## src/rtl/fetch_align_if.sv

```systemverilog
// ----------------------------------------------------------------------------
// fetch_align_if
// Purpose : groups the fetch-word stream, the instruction stream and the
//           redirect signals of the fetch aligner into one bundle.
// Signals : flush_i/redirect_pc_i  redirect request and target PC
//           fetch_valid_i/fetch_rdata_i/fetch_ready_o  I$ word handshake
//           instr_valid_o/instr_raw_o/instr_pc_o/instr_ready_i  instruction
//           handshake towards the RVC expander
// Modports: slave  - the aligner itself
//           master - the surrounding fetch unit (or a testbench)
// ----------------------------------------------------------------------------
interface fetch_align_if;
    logic        flush_i;
    logic [31:0] redirect_pc_i;
    logic        fetch_valid_i;
    logic [31:0] fetch_rdata_i;
    logic        fetch_ready_o;
    logic        instr_valid_o;
    logic [31:0] instr_raw_o;
    logic [31:0] instr_pc_o;
    logic        instr_ready_i;

    modport slave (
        input  flush_i, redirect_pc_i, fetch_valid_i, fetch_rdata_i, instr_ready_i,
        output fetch_ready_o, instr_valid_o, instr_raw_o, instr_pc_o
    );

    modport master (
        output flush_i, redirect_pc_i, fetch_valid_i, fetch_rdata_i, instr_ready_i,
        input  fetch_ready_o, instr_valid_o, instr_raw_o, instr_pc_o
    );
endinterface

```

## src/rtl/fetch_align.sv

```systemverilog
// ----------------------------------------------------------------------------
// fetch_align
// Purpose : splits word-aligned 32-bit fetch words into one instruction per
//           handshake. 16-bit (compressed) instructions are zero-extended,
//           32-bit instructions straddling two words are re-assembled. Tracks
//           the PC of every emitted instruction and accepts halfword-aligned
//           redirects.
// Ports   : clk    - clock
//           rst_n  - asynchronous reset, active low
//           bus    - fetch_align_if.slave (fetch words in, instructions out,
//                    flush/redirect in)
// Params  : RESET_PC - PC of the first instruction after reset (bit0 ignored)
// Config  : FETCH_ALIGN_RVC_EN - when defined, compressed instructions are
//           supported (halfword buffer, HALF and SKIP states). When undefined
//           every fetch word is emitted as one 32-bit instruction and the PC
//           stays word aligned.
// Outputs are combinational from the registered state and the fetch inputs,
// so an instruction can be emitted in the same cycle its word arrives.
// ----------------------------------------------------------------------------
module fetch_align #(
    parameter logic [31:0] RESET_PC = 32'h0000_0000
) (
    input  logic          clk,
    input  logic          rst_n,
    fetch_align_if.slave  bus
);

    logic        w_valid;
    logic        w_fready;
    logic [31:0] w_raw;
    logic [31:0] w_pc_nxt;
    logic [31:0] r_pc;
    logic        w_hs;
    logic        w_unused;

    assign w_hs = w_valid & bus.instr_ready_i;

`ifdef FETCH_ALIGN_RVC_EN
    typedef enum logic [1:0] {
        ST_ALIGNED = 2'd0,
        ST_HALF    = 2'd1,
        ST_SKIP    = 2'd2
    } state_t;

    state_t      r_st;
    state_t      w_st_nxt;
    logic [15:0] r_hw;
    logic [15:0] w_hw_nxt;
    logic        w_lo_is_c;
    logic        w_hw_is_c;

    assign w_lo_is_c = (bus.fetch_rdata_i[1:0] != 2'b11);
    assign w_hw_is_c = (r_hw[1:0] != 2'b11);
    assign w_unused  = bus.redirect_pc_i[0];

    // State, buffered upper halfword and PC registers.
    always_ff @(posedge clk or negedge rst_n) begin
        if (!rst_n) begin
            r_st <= RESET_PC[1] ? ST_SKIP : ST_ALIGNED;
            r_hw <= 16'h0000;
            r_pc <= {RESET_PC[31:1], 1'b0};
        end else begin
            r_st <= w_st_nxt;
            r_hw <= w_hw_nxt;
            r_pc <= w_pc_nxt;
        end
    end

    // Next-state and instruction/handshake decode; flush overrides everything.
    always_comb begin
        w_valid  = 1'b0;
        w_fready = 1'b0;
        w_raw    = 32'h0000_0000;
        w_st_nxt = r_st;
        w_hw_nxt = r_hw;
        w_pc_nxt = r_pc;
        if (bus.flush_i) begin
            // The stale word in flight is accepted and dropped.
            w_fready = 1'b1;
            w_pc_nxt = {bus.redirect_pc_i[31:1], 1'b0};
            w_st_nxt = bus.redirect_pc_i[1] ? ST_SKIP : ST_ALIGNED;
        end else begin
            case (r_st)
                ST_ALIGNED: begin
                    w_valid  = bus.fetch_valid_i;
                    w_fready = bus.instr_ready_i;
                    if (w_lo_is_c) begin
                        w_raw = {16'h0000, bus.fetch_rdata_i[15:0]};
                        if (w_hs) begin
                            w_hw_nxt = bus.fetch_rdata_i[31:16];
                            w_st_nxt = ST_HALF;
                            w_pc_nxt = r_pc + 32'd2;
                        end else begin
                            w_pc_nxt = r_pc;
                        end
                    end else begin
                        w_raw = bus.fetch_rdata_i;
                        if (w_hs) begin
                            w_pc_nxt = r_pc + 32'd4;
                        end else begin
                            w_pc_nxt = r_pc;
                        end
                    end
                end
                ST_HALF: begin
                    if (w_hw_is_c) begin
                        // Buffered halfword is a full instruction; the word
                        // on the bus is not needed yet.
                        w_valid  = 1'b1;
                        w_raw    = {16'h0000, r_hw};
                        w_fready = 1'b0;
                        if (w_hs) begin
                            w_st_nxt = ST_ALIGNED;
                            w_pc_nxt = r_pc + 32'd2;
                        end else begin
                            w_pc_nxt = r_pc;
                        end
                    end else begin
                        // Straddling 32-bit instruction: low half buffered,
                        // high half is the low half of the incoming word.
                        w_valid  = bus.fetch_valid_i;
                        w_raw    = {bus.fetch_rdata_i[15:0], r_hw};
                        w_fready = bus.instr_ready_i;
                        if (w_hs) begin
                            w_hw_nxt = bus.fetch_rdata_i[31:16];
                            w_pc_nxt = r_pc + 32'd4;
                        end else begin
                            w_pc_nxt = r_pc;
                        end
                    end
                end
                ST_SKIP: begin
                    // PC points at the upper half: drop the low half.
                    w_fready = 1'b1;
                    if (bus.fetch_valid_i) begin
                        w_hw_nxt = bus.fetch_rdata_i[31:16];
                        w_st_nxt = ST_HALF;
                    end else begin
                        w_st_nxt = ST_SKIP;
                    end
                end
                default: begin
                    w_st_nxt = ST_ALIGNED;
                end
            endcase
        end
    end
`else
    assign w_unused = ^bus.redirect_pc_i[1:0];

    // Word-aligned PC register.
    always_ff @(posedge clk or negedge rst_n) begin
        if (!rst_n) begin
            r_pc <= {RESET_PC[31:2], 2'b00};
        end else begin
            r_pc <= w_pc_nxt;
        end
    end

    // Every fetch word is one instruction; flush overrides.
    always_comb begin
        w_valid  = 1'b0;
        w_fready = 1'b0;
        w_raw    = 32'h0000_0000;
        w_pc_nxt = r_pc;
        if (bus.flush_i) begin
            w_fready = 1'b1;
            w_pc_nxt = {bus.redirect_pc_i[31:2], 2'b00};
        end else begin
            w_valid  = bus.fetch_valid_i;
            w_fready = bus.instr_ready_i;
            w_raw    = bus.fetch_rdata_i;
            if (w_hs) begin
                w_pc_nxt = r_pc + 32'd4;
            end else begin
                w_pc_nxt = r_pc;
            end
        end
    end
`endif

    // Outputs are held quiet while reset is asserted.
    assign bus.instr_valid_o = rst_n & w_valid;
    assign bus.fetch_ready_o = rst_n & w_fready;
    assign bus.instr_raw_o   = rst_n ? w_raw : 32'h0000_0000;
    assign bus.instr_pc_o    = r_pc;

endmodule

```

## src/flat_wrapper.sv

```systemverilog
// flat-port wrapper written by rule: the top's interface ports become plain ports
module fetch_align_flat 
#(
    parameter logic [31:0] RESET_PC = 32'h0000_0000
)
  (clk, rst_n, bus_flush_i, bus_redirect_pc_i, bus_fetch_valid_i, bus_fetch_rdata_i, bus_instr_ready_i, bus_fetch_ready_o, bus_instr_valid_o, bus_instr_raw_o, bus_instr_pc_o);
  fetch_align_if bus_i ();
  input  logic clk;
  input  logic rst_n;
  input wire logic [$bits(bus_i.flush_i)-1:0] bus_flush_i;
  input wire logic [$bits(bus_i.redirect_pc_i)-1:0] bus_redirect_pc_i;
  input wire logic [$bits(bus_i.fetch_valid_i)-1:0] bus_fetch_valid_i;
  input wire logic [$bits(bus_i.fetch_rdata_i)-1:0] bus_fetch_rdata_i;
  input wire logic [$bits(bus_i.instr_ready_i)-1:0] bus_instr_ready_i;
  output wire logic [$bits(bus_i.fetch_ready_o)-1:0] bus_fetch_ready_o;
  output wire logic [$bits(bus_i.instr_valid_o)-1:0] bus_instr_valid_o;
  output wire logic [$bits(bus_i.instr_raw_o)-1:0] bus_instr_raw_o;
  output wire logic [$bits(bus_i.instr_pc_o)-1:0] bus_instr_pc_o;
  assign bus_i.flush_i = bus_flush_i;
  assign bus_i.redirect_pc_i = bus_redirect_pc_i;
  assign bus_i.fetch_valid_i = bus_fetch_valid_i;
  assign bus_i.fetch_rdata_i = bus_fetch_rdata_i;
  assign bus_i.instr_ready_i = bus_instr_ready_i;
  assign bus_fetch_ready_o = bus_i.fetch_ready_o;
  assign bus_instr_valid_o = bus_i.instr_valid_o;
  assign bus_instr_raw_o = bus_i.instr_raw_o;
  assign bus_instr_pc_o = bus_i.instr_pc_o;
  fetch_align #(.RESET_PC(RESET_PC)) u_core (.clk(clk), .rst_n(rst_n), .bus(bus_i));
endmodule
```

## config.mk

```make
export PLATFORM = asap7
export DESIGN_NAME = fetch_align_flat
export DESIGN_NICKNAME = d
export VERILOG_FILES = /design/src/rtl/fetch_align_if.sv /design/src/rtl/fetch_align.sv /design/src/flat_wrapper.sv
export SDC_FILE = /design/constraint.sdc
export NUM_CORES = 1
export LEC_CHECK = 0
export BUFFER_PORTS_ARGS = -buffer_cell BUFx3_ASAP7_75t_R
export CORE_ASPECT_RATIO = 1.25
export CORE_MARGIN = 0.5
export CORE_UTILIZATION = 43
export CORNER = TC
export DETAILED_ROUTE_END_ITERATION = 10
export PLACE_DENSITY = 0.77
export SLEW_MARGIN = 20
export SYNTH_ARGS = -nofsm -noshare
export SYNTH_HDL_FRONTEND = slang
export SYNTH_SLANG_ARGS = --single-unit
```

## constraint.sdc

```tcl
# times in ps, capacitances in fF
create_clock -name clk -period 255 [get_ports clk]
set_input_delay 38.25 -clock clk [delete_from_list [all_inputs] [get_ports clk]]
set_output_delay 38.25 -clock clk [all_outputs]
set_load 0.5 [all_outputs]
```

**Word level (Yosys, flattened, before mapping)**

Cells that the tools add are included.

- Flip-flop bits (word level): 32
- Bits of input ports: 69
- Output and inout port bits: 66
- Logic and storage cells: 12

- Add/sub/neg operators: 1
- Multiplexer cells: 6
- Bitwise gates (word level): 3
- Reduce and logical (&&, ||, !) cells: 1

Operator list:

| cell | number |
|---|---|
| $mux W32 | 4 |
| $add A32 B3 Y32 const B | 1 |
| $and A1 B1 Y1 | 3 |
| $mux W1 | 2 |
| $reduce_bool A2 Y1 | 1 |

**Longest topological paths before layout**

Gate-level depths: netlist (run 1).

- Word-level depth: 4
- Gate-level depth with buffers: 6
- Gate-level depth less buffers: 4

**Worst setup path after synthesis (run 1)**

No wires, ideal clock.

- Kind: register to register
- Start: register u_core.r_pc[19], in the netlist u_core.bus.instr_pc_o[19]
- End: register u_core.r_pc[24], in the netlist u_core.bus.instr_pc_o[24]
- Library setup time: 8.7 ps
- Arrival: 272.8 ps
- Required time: 246.3 ps
- Setup slack: -26.6 ps
- Stages on the path, launching flop included: 5
- Path buffers: 0
- Clock period less this slack: 281.6 ps
- Cell sequence: DFFASRHQNx1 -> OR4x1 -> OR5x1 -> OR5x1 -> OA221x2

- Longest elaborated chain between the ends: 3

Ends and longest elaborated chain:

| item | line | RTL |
|---|---|---|
| from (decl) | fetch_align.sv:32 | `logic [31:0] r_pc;` |
| from (signal assigned) | fetch_align.sv:154 | `r_pc <= {RESET_PC[31:2], 2'b00};` |
| from (signal assigned) | fetch_align.sv:156 | `r_pc <= w_pc_nxt;` |
| $add A32 B3 Y32 | fetch_align.sv:174 | `w_pc_nxt = r_pc + 32'd4;` |
| $mux W32 | fetch_align.sv:173 | `if (w_hs) begin` |
| $mux W32 | fetch_align.sv:166 | `if (bus.flush_i) begin` |

No other way between the ends. The select of a mux whose other input is x is not followed.
A chain may end at the register's enable or synchronous reset.

**Worst setup path in the final report (run 1)**

- Start: register u_core.r_pc[11], in the netlist u_core.bus.instr_pc_o[11]
- End: register u_core.r_pc[23], in the netlist u_core.bus.instr_pc_o[23]

Same word-level chain as after synthesis.

==> results of run 1 <==
-- power by group --
group	switching, mW	leakage [nW]	internal, mW	total [mW]
combinational	0.0693	43.0	0.105	0.175
sequential	0.0120	5.39	0.127	0.139
clock	0.0475	0.955	0.0530	0.101
-- final timing paths --
path | startpoint | cells past startpoint | slack [ps] | to
min in group asynchronous | rst_n | 2 | 13 | u_core.bus.instr_pc_o[2]
setup reg to reg | u_core.bus.instr_pc_o[11] | 5 | -26 | u_core.bus.instr_pc_o[23]
setup / recovery | u_core.bus.instr_pc_o[11] | 5 | -26 | u_core.bus.instr_pc_o[23]
hold reg to reg | u_core.bus.instr_pc_o[30] | 2 | 81 | u_core.bus.instr_pc_o[30]
max in group asynchronous | rst_n | 3 | 161 | u_core.bus.instr_pc_o[20]
hold / removal | bus_redirect_pc_i[5] | 2 | 5 | u_core.bus.instr_pc_o[5]
-- cells in the mapped netlist (4+ instances only) --
library cell,n
XNOR2x2,6
AO21x1,11
OR5x1,11
OR4x1,32
OA21x2,4
AND2x2,17
OA211x2,13
AND3x1,36
DFFASRHQNx1,30
OAI21x1,19
INVx1,34
BUFx2,19
AO22x1,4
OR3x1,11
OR2x2,9
-- per-layer routing --
layer	vias up	GRT usage [%]
M7	-	0
M6	0	0
M5	0	3.35
M4	53	3.32
M3	264	26.1
M2	1881	22.9
M1	1418	-
-- cell type report --
type | count | area [sq um]
Sequential cell | 30 | 11.4
Inverter | 34 | 1.50
Timing Repair Buffer | 209 | 18.6
Tie cell | 32 | 1.40
Tap cell | 74 | 2.16
Fill cell | 461 | 24.0
Clock buffer | 8 | 0.816
Multi-Input combinational cell | 188 | 19.9
-- cells in the final DEF (no fill, tap or decap), types with 2 or more instances in the layout --
| cell | instances |
|---|---|
| BUFx3 | 194 |
| AND3x1 | 36 |
| INVx1 | 33 |
| OR4x1 | 31 |
| DFFASRHQNx1 | 30 |
| TIEHIx1 | 30 |
| OAI21x1 | 19 |
| AND2x2 | 17 |
| OA211x2 | 13 |
| BUFx2 | 13 |
| OR3x1 | 11 |
| OR5x1 | 11 |
| AO21x1 | 11 |
| OR2x2 | 9 |
| BUFx6f | 8 |
| XNOR2x2 | 6 |
| OA21x2 | 4 |
| AO22x1 | 3 |
| NAND2x1 | 2 |
| NAND3x1 | 2 |
| NOR3x1 | 2 |
| OA221x2 | 2 |
| OA31x2 | 2 |
| NOR2x1 | 2 |
| TIELOx1 | 2 |
-- cells by family after synthesis --
logic type / after synthesis
simple gates: 124
compound gates: 58
buf+inv: 57
flops: 30
xor+xnor: 6
other cells: 2
-- per-stage QoR --
| stage | cells | hold slack [ps] | area [sq um] |
|---|---|---|---|
| after floorplan | 307 | 17.1 | 36.1 |
| after global placement | 548 | 52.5 | 53.4 |
| after detailed placement | 548 | 52.7 | 53.4 |
| after CTS | 565 | 0.242 | 55.0 |
| after global routing | 575 | 0.0772 | 55.8 |
| final | 575 | 5.00 | 55.8 |
-- repair_timing --
item,in CTS,in global routing
resized for setup,1,2
pin swaps,21,11
setup buffers,7,6
setup endpoints to repair,22,25
hold endpoints to repair,5,5
hold buffers,2,5
-- critical path, stage by stage (launching register included) --
cell	delay (ps)
DFFASRHQNx1	78
OR4x1	49
OR5x1	47
BUFx6f	26
OR4x1	37
OA211x2	35
==> flow_summary_export.csv, run 1 <==
group,metric,value,unit
run,maxCapViolCount,0,
global_route,grt_max_degree,55,
timing,timing.fmax,3.56,GHz
place,hpwl,745,um
routing,wire_per_inst,1.64,um
logic_synthesis,synth_area_leaders,"DFFASRHQNx1 33%, OR4x1 9.4%, AND3x1 9.1%",
timing,fin_setup_tns,-303,ps
timing,rsz0062_at_grt,"yes",
power_and_ir_drop,peakVddDrop,2.53,mV
routing,wl_m3,498,um
logic_synthesis,synth_compound_area_share,20.2,%
routing,num_vias,3616,
logic_synthesis,synth_fa_ha_area_share,0,%
logic_synthesis,synth_flop_cell,"DFFASRHQNx1",
worst_setup_path,worstPathMaxFanout,10,
floorplan,die_h,11.0,um
finish,drive_gt1_share,54.5,%
floorplan,die_w,9.04,um
logic_synthesis,synth_comb_area_leader,"simple AND/OR/NAND/NOR gates",
clock_network,htree_levels,2,
timing,fin_worst_skew,5.41,ps
worst_setup_path,cp.arrival,326,ps
clock_network,insertion_delay,51,ps
floorplan,rows,37,
logic_synthesis,yosysTopAreaCell,"DFFASRHQNx1",
timing,worst_pin_slew,99.1,ps
worst_setup_path,critPathKind,"reg2reg",
timing,slew-limit-headroom,69.0,%
place,port_buffers,130,
power_and_ir_drop,p_total,415,uW
finish,post-route-util,69.9,%
logic_synthesis,synthArstFlopShare,100,%
routing,drtPass1Iterations,3,
logic_synthesis,synth.cell_area,34.7,sq um
clock_network,cts.sinks,30,
power_and_ir_drop,p_per_area,7420,nW/um^2
clock_network,cts_tree,"done",
finish,areaGrowthSynthToFinish,60.9,%
worst_setup_path,critical_path_required,301,ps
timing,fin_crit_sh,110,%
timing,finalWorstPathRequiredPeriod,281,ps
global_route,grt_pass1_vias,3391,
routing,wl_m4,125,um
worst_setup_path,start_kind,"register",
min_path,hold_path.class,"in2reg",
routing,drc,0,
logic_synthesis,netlist_instances,277,
timing,setup_ws,-25.8,ps
finish,diodes,0,
power_and_ir_drop,p_leak,49.4,nW
floorplan,core,79.8,sq um
routing,drtIter0Drc,75,
floorplan,start_util,43.5,%
logic_synthesis,syn_area_per_cell,0.125,sq um
logic_synthesis,yosys_warnings,1,
run_status,failed_checks,"setup timing",
routing,postRouteAntennaNets,0,
clock_network,cts-buffers-inserted,5,
floorplan,dieArea,99.8,sq um
logic_synthesis,yosys.area_share.simple,34.4,%
logic_synthesis,synth_cell_type_count,28,
timing,final_max_slew_viol_count,0,
logic_synthesis,synth-xor-area-share,2.77,%
finish,final_nets,569,
worst_setup_path,endpoint_kind,"register",
timing,hold_violations,0,
logic_synthesis,yosys.area.top_type_share,32.8,%
place,dp_worst_setup_slack,-23.6,ps
run_status,outcome,"finished with violations",
logic_synthesis,synth-seq-cells,30,
routing,post_drt_via_cell_ratio,6.29,
routing,top_layer,"M5",
global_route,track_usage,11.5,%
finish,largest_reg_flops,30,
timing,setup_viol,21,
clock_network,clock_path_buffers,2,
logic_synthesis,synth_seq_area_share,32.8,%
routing,wl,941,um
global_route,grt_pass1_wl,1470,um
place,routabilityCongestion,0.558,
clock_network,clkSlewWorstSetupHoldPaths,30,ps
floorplan,num_io_pins,135,
clock_network,cts-root-buf,"BUFx2",
routing,route.layer.m2.wl,287,um
global_route,overflow,0,
No activity file was read; power rests on OpenSTA's default activity.
==> run 2: changes to the inputs <==
ABC_AREA = 1   (was not set)
CORE_UTILIZATION = 46   (was 43)
PLACE_DENSITY = 0.78   (was 0.77)
==> flow_summary_export.csv, run 2 <==
group,metric,value,unit
global_route,grt_max_degree,49,
worst_setup_path,endpoint_kind,"register",
worst_setup_path,cp.arrival,288,ps
finish,drive_gt1_share,44.8,%
floorplan,core,89.8,sq um
logic_synthesis,yosys.area.top_type_share,26.8,%
place,port_buffers,130,
timing,timing.fmax,3.93,GHz
timing,final_max_slew_viol_count,0,
power_and_ir_drop,p_switching,179,uW
routing,drtPass1Iterations,4,
floorplan,dieArea,113,sq um
power_and_ir_drop,comb_power_share,47.4,%
routing,post_drt_via_cell_ratio,6.17,
routing,wl_m3,560,um
power_and_ir_drop,seqPwrFrac,31.6,%
routing,wire_per_inst,1.72,um
clock_network,cts-root-buf,"BUFx2",
run_status,outcome,"complete, no violations",
logic_synthesis,synth_cell_type_count,32,
power_and_ir_drop,switching_share,37.1,%
place,routabilityCongestion,0.582,
worst_setup_path,worstPathMaxFanout,7,
finish,fin_cells,636,
finish,most-common-layout-cells,"179 x BUFx3, 45 x NAND2x1, 42 x INVx1",
routing,route.layer.m2.wl,343,um
worst_setup_path,critPathKind,"reg2reg",
min_path,hold_path.class,"in2reg",
floorplan,rows,39,
clock_network,clock_path_buffers,2,
timing,fin_setup_tns,0,ps
floorplan,die_w,9.59,um
timing,fin_worst_skew,4.52,ps
finish,diodes,0,
finish,areaGrowthSynthToFinish,46.2,%
routing,drc,0,
power_and_ir_drop,peakVddDrop,2.57,mV
clock_network,insertion_delay,50,ps
logic_synthesis,synthArstFlopShare,100,%
logic_synthesis,synthTopCellsByCount,"47 x NAND2x1, 47 x NOR2x1, 43 x INVx1",
timing,fin_crit_sh,99.9,%
timing,finalWorstPathRequiredPeriod,255,ps
finish,final_common_cell,"BUFx3",
finish,largest_reg_flops,30,
timing,hold_violations,0,
logic_synthesis,netlist_instances,357,
clock_network,clkSlewWorstSetupHoldPaths,30,ps
timing,setup_viol,0,
routing,wl_m4,117,um
routing,drtIter0Drc,75,
clock_network,cts_tree,"done",
run,maxCapViolCount,0,
floorplan,start_util,47.2,%
timing,rsz0062_at_grt,"yes",
global_route,track_usage,11.9,%
place,dp_worst_setup_slack,-2.52,ps
routing,wl,1100,um
finish,final_nets,626,
timing,slew-limit-headroom,65.4,%
clock_network,cts.sinks,30,
finish,post-route-util,69.1,%
timing,worst_pin_slew,111,ps
floorplan,num_io_pins,135,
timing,setup_ws,0.332,ps
place,placedInstanceArea,59.1,sq um
power_and_ir_drop,p_clk_share,21.0,%
routing,num_vias,3923,
routing,postRouteAntennaNets,0,
global_route,grt_pass1_vias,3752,
power_and_ir_drop,p_per_area,7770,nW/um^2
logic_synthesis,synth_seq_area_share,26.8,%
worst_setup_path,critical_path_required,289,ps
power_and_ir_drop,p_leak,50.1,nW
logic_synthesis,yosys_warnings,1,
logic_synthesis,synth-seq-cells,30,
clock_network,htree_levels,2,
finish,fin_area,62.1,sq um
worst_setup_path,start_kind,"register",
floorplan,die_h,11.7,um
place,dp_cells,611,
logic_synthesis,synth_area_leaders,"DFFASRHQNx1 27%, OAI21x1 11%, NAND2x1 9.7%",
global_route,overflow,0,
global_route,grt_pass1_wl,1700,um
logic_synthesis,syn_area_per_cell,0.119,sq um
clock_network,cts-buffers-inserted,5,
logic_synthesis,synth.cell_area,42.4,sq um
logic_synthesis,yosysTopAreaCell,"DFFASRHQNx1",
timing,worst_hold_slack,1.63,ps
power_and_ir_drop,intPower,303,uW
logic_synthesis,synth_flop_cell,"DFFASRHQNx1",
place,hpwl,883,um
power_and_ir_drop,p_total,482,uW
-- run 2: layout make-up --
type / count / area [sq um]
fill: 505 / 27.8
inverter: 45 / 2.06
clock buffer: 8 / 0.816
tie: 32 / 1.40
tap: 78 / 2.27
sequential: 30 / 11.4
timing repair buffer: 186 / 16.7
multi-input combinational: 257 / 27.5
-- run 2: path summary, 6_finish.rpt --
path / start / to / slack, ps / depth (start not counted)
worst max-delay path: u_core.bus.instr_pc_o[3] / u_core.bus.instr_pc_o[18] / 0.3 / 8
worst min-delay path: bus_redirect_pc_i[6] / u_core.bus.instr_pc_o[6] / 2 / 3
worst max register to register: u_core.bus.instr_pc_o[3] / u_core.bus.instr_pc_o[18] / 0.3 / 8
worst min register to register: u_core.bus.instr_pc_o[5] / u_core.bus.instr_pc_o[5] / 74 / 2
max in group asynchronous: rst_n / u_core.bus.instr_pc_o[24] / 170 / 3
min in group asynchronous: rst_n / u_core.bus.instr_pc_o[4] / 7 / 2
-- run 2: power groups by stage --
| stage | combinational (mW) | clock [mW] | sequential (mW) |
|---|---|---|---|
| final | 0.229 | 0.101 | 0.152 |
| after global routing | 0.240 | 0.105 | 0.153 |
| after CTS | 0.218 | 0.102 | 0.154 |
| after detailed placement | 0.215 | 0 | 0.157 |
| after global placement | 0.212 | 0 | 0.157 |
| after floorplan | 0.123 | 0 | 0.158 |
-- run 2: per-layer routing --
| metal | global-route usage (%) | share of wire (%) |
|---|---|---|
| M7 | 0 | 0 |
| M6 | 0 | 0 |
| M5 | 4.47 | 6.8 |
| M4 | 2.76 | 11 |
| M3 | 24.7 | 51 |
| M2 | 26.4 | 31 |
-- run 2: cells by family (layout without fill, tap and decap cells) --
family | Yosys count | count (layout) | synth area share [%]
and+or+nand+nor | 169 | 169 | 39.2
AOI/OAI and AO/OA | 88 | 88 | 24.1
buffers and inverters | 68 | 239 | 9.65
DFF | 30 | 30 | 26.8
other | 2 | 32 | 0.206
-- run 2: critical path, cell delays in order (launching register included) --
cell	delay [ps]
DFFASRHQNx1	71
NOR2x2	23
NAND2x2	20
NOR2x2	32
NAND2x2	27
INVx4	13
NAND2x2	15
OAI22x1	21
NOR2x2	12
-- run 2: timing repair --
action                     4_1_cts  5_1_grt
resized for setup                3        6
pin swaps                        3       11
setup buffers                    5       11
hold buffers                     1        0
setup endpoints to repair        9       17
hold endpoints to repair         4        0
==> run 3: changes to the inputs <==
ABC_AREA = not set   (was 1)
CORE_UTILIZATION = 43   (was 46)
==> flow_summary_export.csv, run 3 (synthesized netlist as in run 1, its figures left out) <==
group,metric,value,unit
global_route,grt_pass1_vias,3461,
routing,post_drt_via_cell_ratio,6.25,
routing,wire_per_inst,1.61,um
global_route,overflow,0,
timing,setup_viol,22,
worst_setup_path,regToRegStartpoint,"u_core.bus.instr_pc_o[11]",
finish,post-route-util,68.8,%
timing,hold_violations,0,
clock_network,cts-buffers-inserted,5,
run_status,failed_checks,"setup timing",
clock_network,clkSlewWorstSetupHoldPaths,27,ps
worst_setup_path,cp_common_cell,"OR4x1",
finish,drive_gt1_share,53.7,%
finish,final_nets,561,
timing,fin_crit_sh,110,%
timing,final_max_slew_viol_count,0,
power_and_ir_drop,p_total,383,uW
timing,rsz0062_at_grt,"yes",
worst_setup_path,endpoint_kind,"register",
min_path,worstHoldEndpoint,"u_core.bus.instr_pc_o[11]",
clock_network,cts.sinks,30,
timing,finalWorstPathRequiredPeriod,281,ps
floorplan,num_io_pins,135,
floorplan,start_util,43.5,%
floorplan,rows,37,
timing,timing.fmax,3.55,GHz
clock_network,insertion_delay,49,ps
worst_setup_path,r2r_slack,-26,ps
routing,num_vias,3539,
worst_setup_path,critical_path_required,300,ps
routing,drc,0,
finish,largest_reg_flops,30,
worst_setup_path,cpPeakStageDelay,77,ps
timing,worst_pin_slew,127,ps
timing,setup_ws,-26.4,ps
place,hpwl,732,um
routing,postRouteAntennaNets,0,
global_route,grt_pass1_wl,1470,um
min_path,hold_path.class,"in2reg",
worst_setup_path,path_cells,"OR4x1 > OR5x1 > BUFx6f > OR4x1 > OA211x2",
power_and_ir_drop,peakVddDrop,2.34,mV
routing,drtPass1Iterations,4,
place,port_buffers,130,
place,routabilityCongestion,0.558,
power_and_ir_drop,p_per_area,6980,nW/um^2
clock_network,cts_tree,"done",
run_status,outcome,"finished with violations",
run,maxCapViolCount,0,
worst_setup_path,critPathKind,"reg2reg",
finish,fill_cells,454,
routing,wl,913,um
floorplan,dieArea,99.8,sq um
worst_setup_path,reg2regPathDepth,5,
worst_setup_path,worstPathMaxFanout,10,
global_route,track_usage,11.4,%
floorplan,die_h,11.0,um
worst_setup_path,cp.arrival,326,ps
min_path,hold_path_startpoint,"bus_redirect_pc_i[11]",
finish,multi_input_area,19.9,sq um
power_and_ir_drop,p_leak,48.0,nW
finish,diodes,0,
routing,drtIter0Drc,38,
finish,regArea,11.4,sq um
clock_network,clock_path_buffers,2,
clock_network,cts-root-buf,"BUFx2",
worst_setup_path,r2r_end,"u_core.bus.instr_pc_o[20]",
floorplan,core,79.8,sq um
worst_setup_path,slowest_stage,"DFFASRHQNx1",
worst_setup_path,cpLargestDelayFamily,"simple AND/OR/NAND/NOR gates",
worst_setup_path,start_kind,"register",
finish,areaGrowthSynthToFinish,58.3,%
floorplan,die_w,9.04,um
worst_setup_path,cp_num_buf_inv,1,
timing,slew-limit-headroom,60.4,%
clock_network,htree_levels,2,
timing,fin_worst_skew,3.77,ps
finish,most-common-layout-cells,"188 x BUFx3, 36 x AND3x1, 33 x INVx1",
global_route,grt_max_degree,51,
min_path,whs_path_depth,2,
finish,final_common_cell,"BUFx3",
==> run 3: changes by cell type in the layout (fill, tap and decap cells not counted), sizes merged, moves of 7 or more <==
cell | before | now
NAND2 | 56 | 2
NOR2 | 55 | 2
OR4 | 1 | 32
OAI21 | 39 | 19
AOI21 | 14 | 0
BUF | 194 | 208
AND2 | 5 | 17
INV | 45 | 34
OR5 | 0 | 11
OR2 | 2 | 9
==> run 3: what timing repair did <==
action,CTS,global route
resized for setup,4,0
pin swaps,28,11
setup buffers,7,1
hold buffers,2,2
endpoints found under the hold margin,2,2
setup endpoints to repair,21,24
==> run 3: per-stage QoR <==
step	cells	hold slack (ps)	worst slack, ps	setup TNS, ps	cell area, sq um
after floorplan	307	17.1	-21.1	-185	36.1
after global placement	547	57.0	-21.4	-221	53.2
after detailed placement	547	57.5	-23.2	-249	53.2
after CTS	563	2.67	-24.7	-296	54.7
after global routing	566	0.509	-34.0	-463	54.9
final	566	3.29	-26.4	-332	54.9
==> run 3: layout make-up <==
cell class	count	share of cell area (%)
multi-input combinational	188	36.3
timing repair buffer	201	32.9
sequential	30	20.7
tap	74	3.93
inverter	34	2.73
tie	32	2.55
clock buffer	7	0.929
==> run 3: power breakdown <==
group / total, mW / switching [mW] / leakage (nW) / internal (mW)
clock: 0.0715 / 0.0439 / 0.477 / 0.0276
sequential: 0.139 / 0.0117 / 5.39 / 0.128
combinational: 0.173 / 0.0690 / 42.1 / 0.104
==> run 3: worst max path at each step <==
stage | from | endpoint | slack [ps] | cells past startpoint
floorplan | u_core.bus.instr_pc_o[3] | u_core.bus.instr_pc_o[14] | -21 | 5
global placement | u_core.bus.instr_pc_o[11] | u_core.bus.instr_pc_o[23] | -21 | 5
detailed placement | u_core.bus.instr_pc_o[5] | u_core.bus.instr_pc_o[23] | -23 | 5
CTS | u_core.bus.instr_pc_o[11] | u_core.bus.instr_pc_o[20] | -25 | 5
global route | u_core.bus.instr_pc_o[11] | u_core.bus.instr_pc_o[20] | -34 | 5
finish | u_core.bus.instr_pc_o[11] | u_core.bus.instr_pc_o[20] | -26 | 5
==> run 3: routing by layer <==
layer / vias to the layer above / GRT usage [%] / routed length, um
M5: 0 / 3.35 / 32
M7: - / 0 / 0
M4: 52 / 2.85 / 116
M3: 242 / 25.0 / 474
M1: 1401 / - / -
M2: 1844 / 23.8 / 289
M6: 0 / 0 / 0
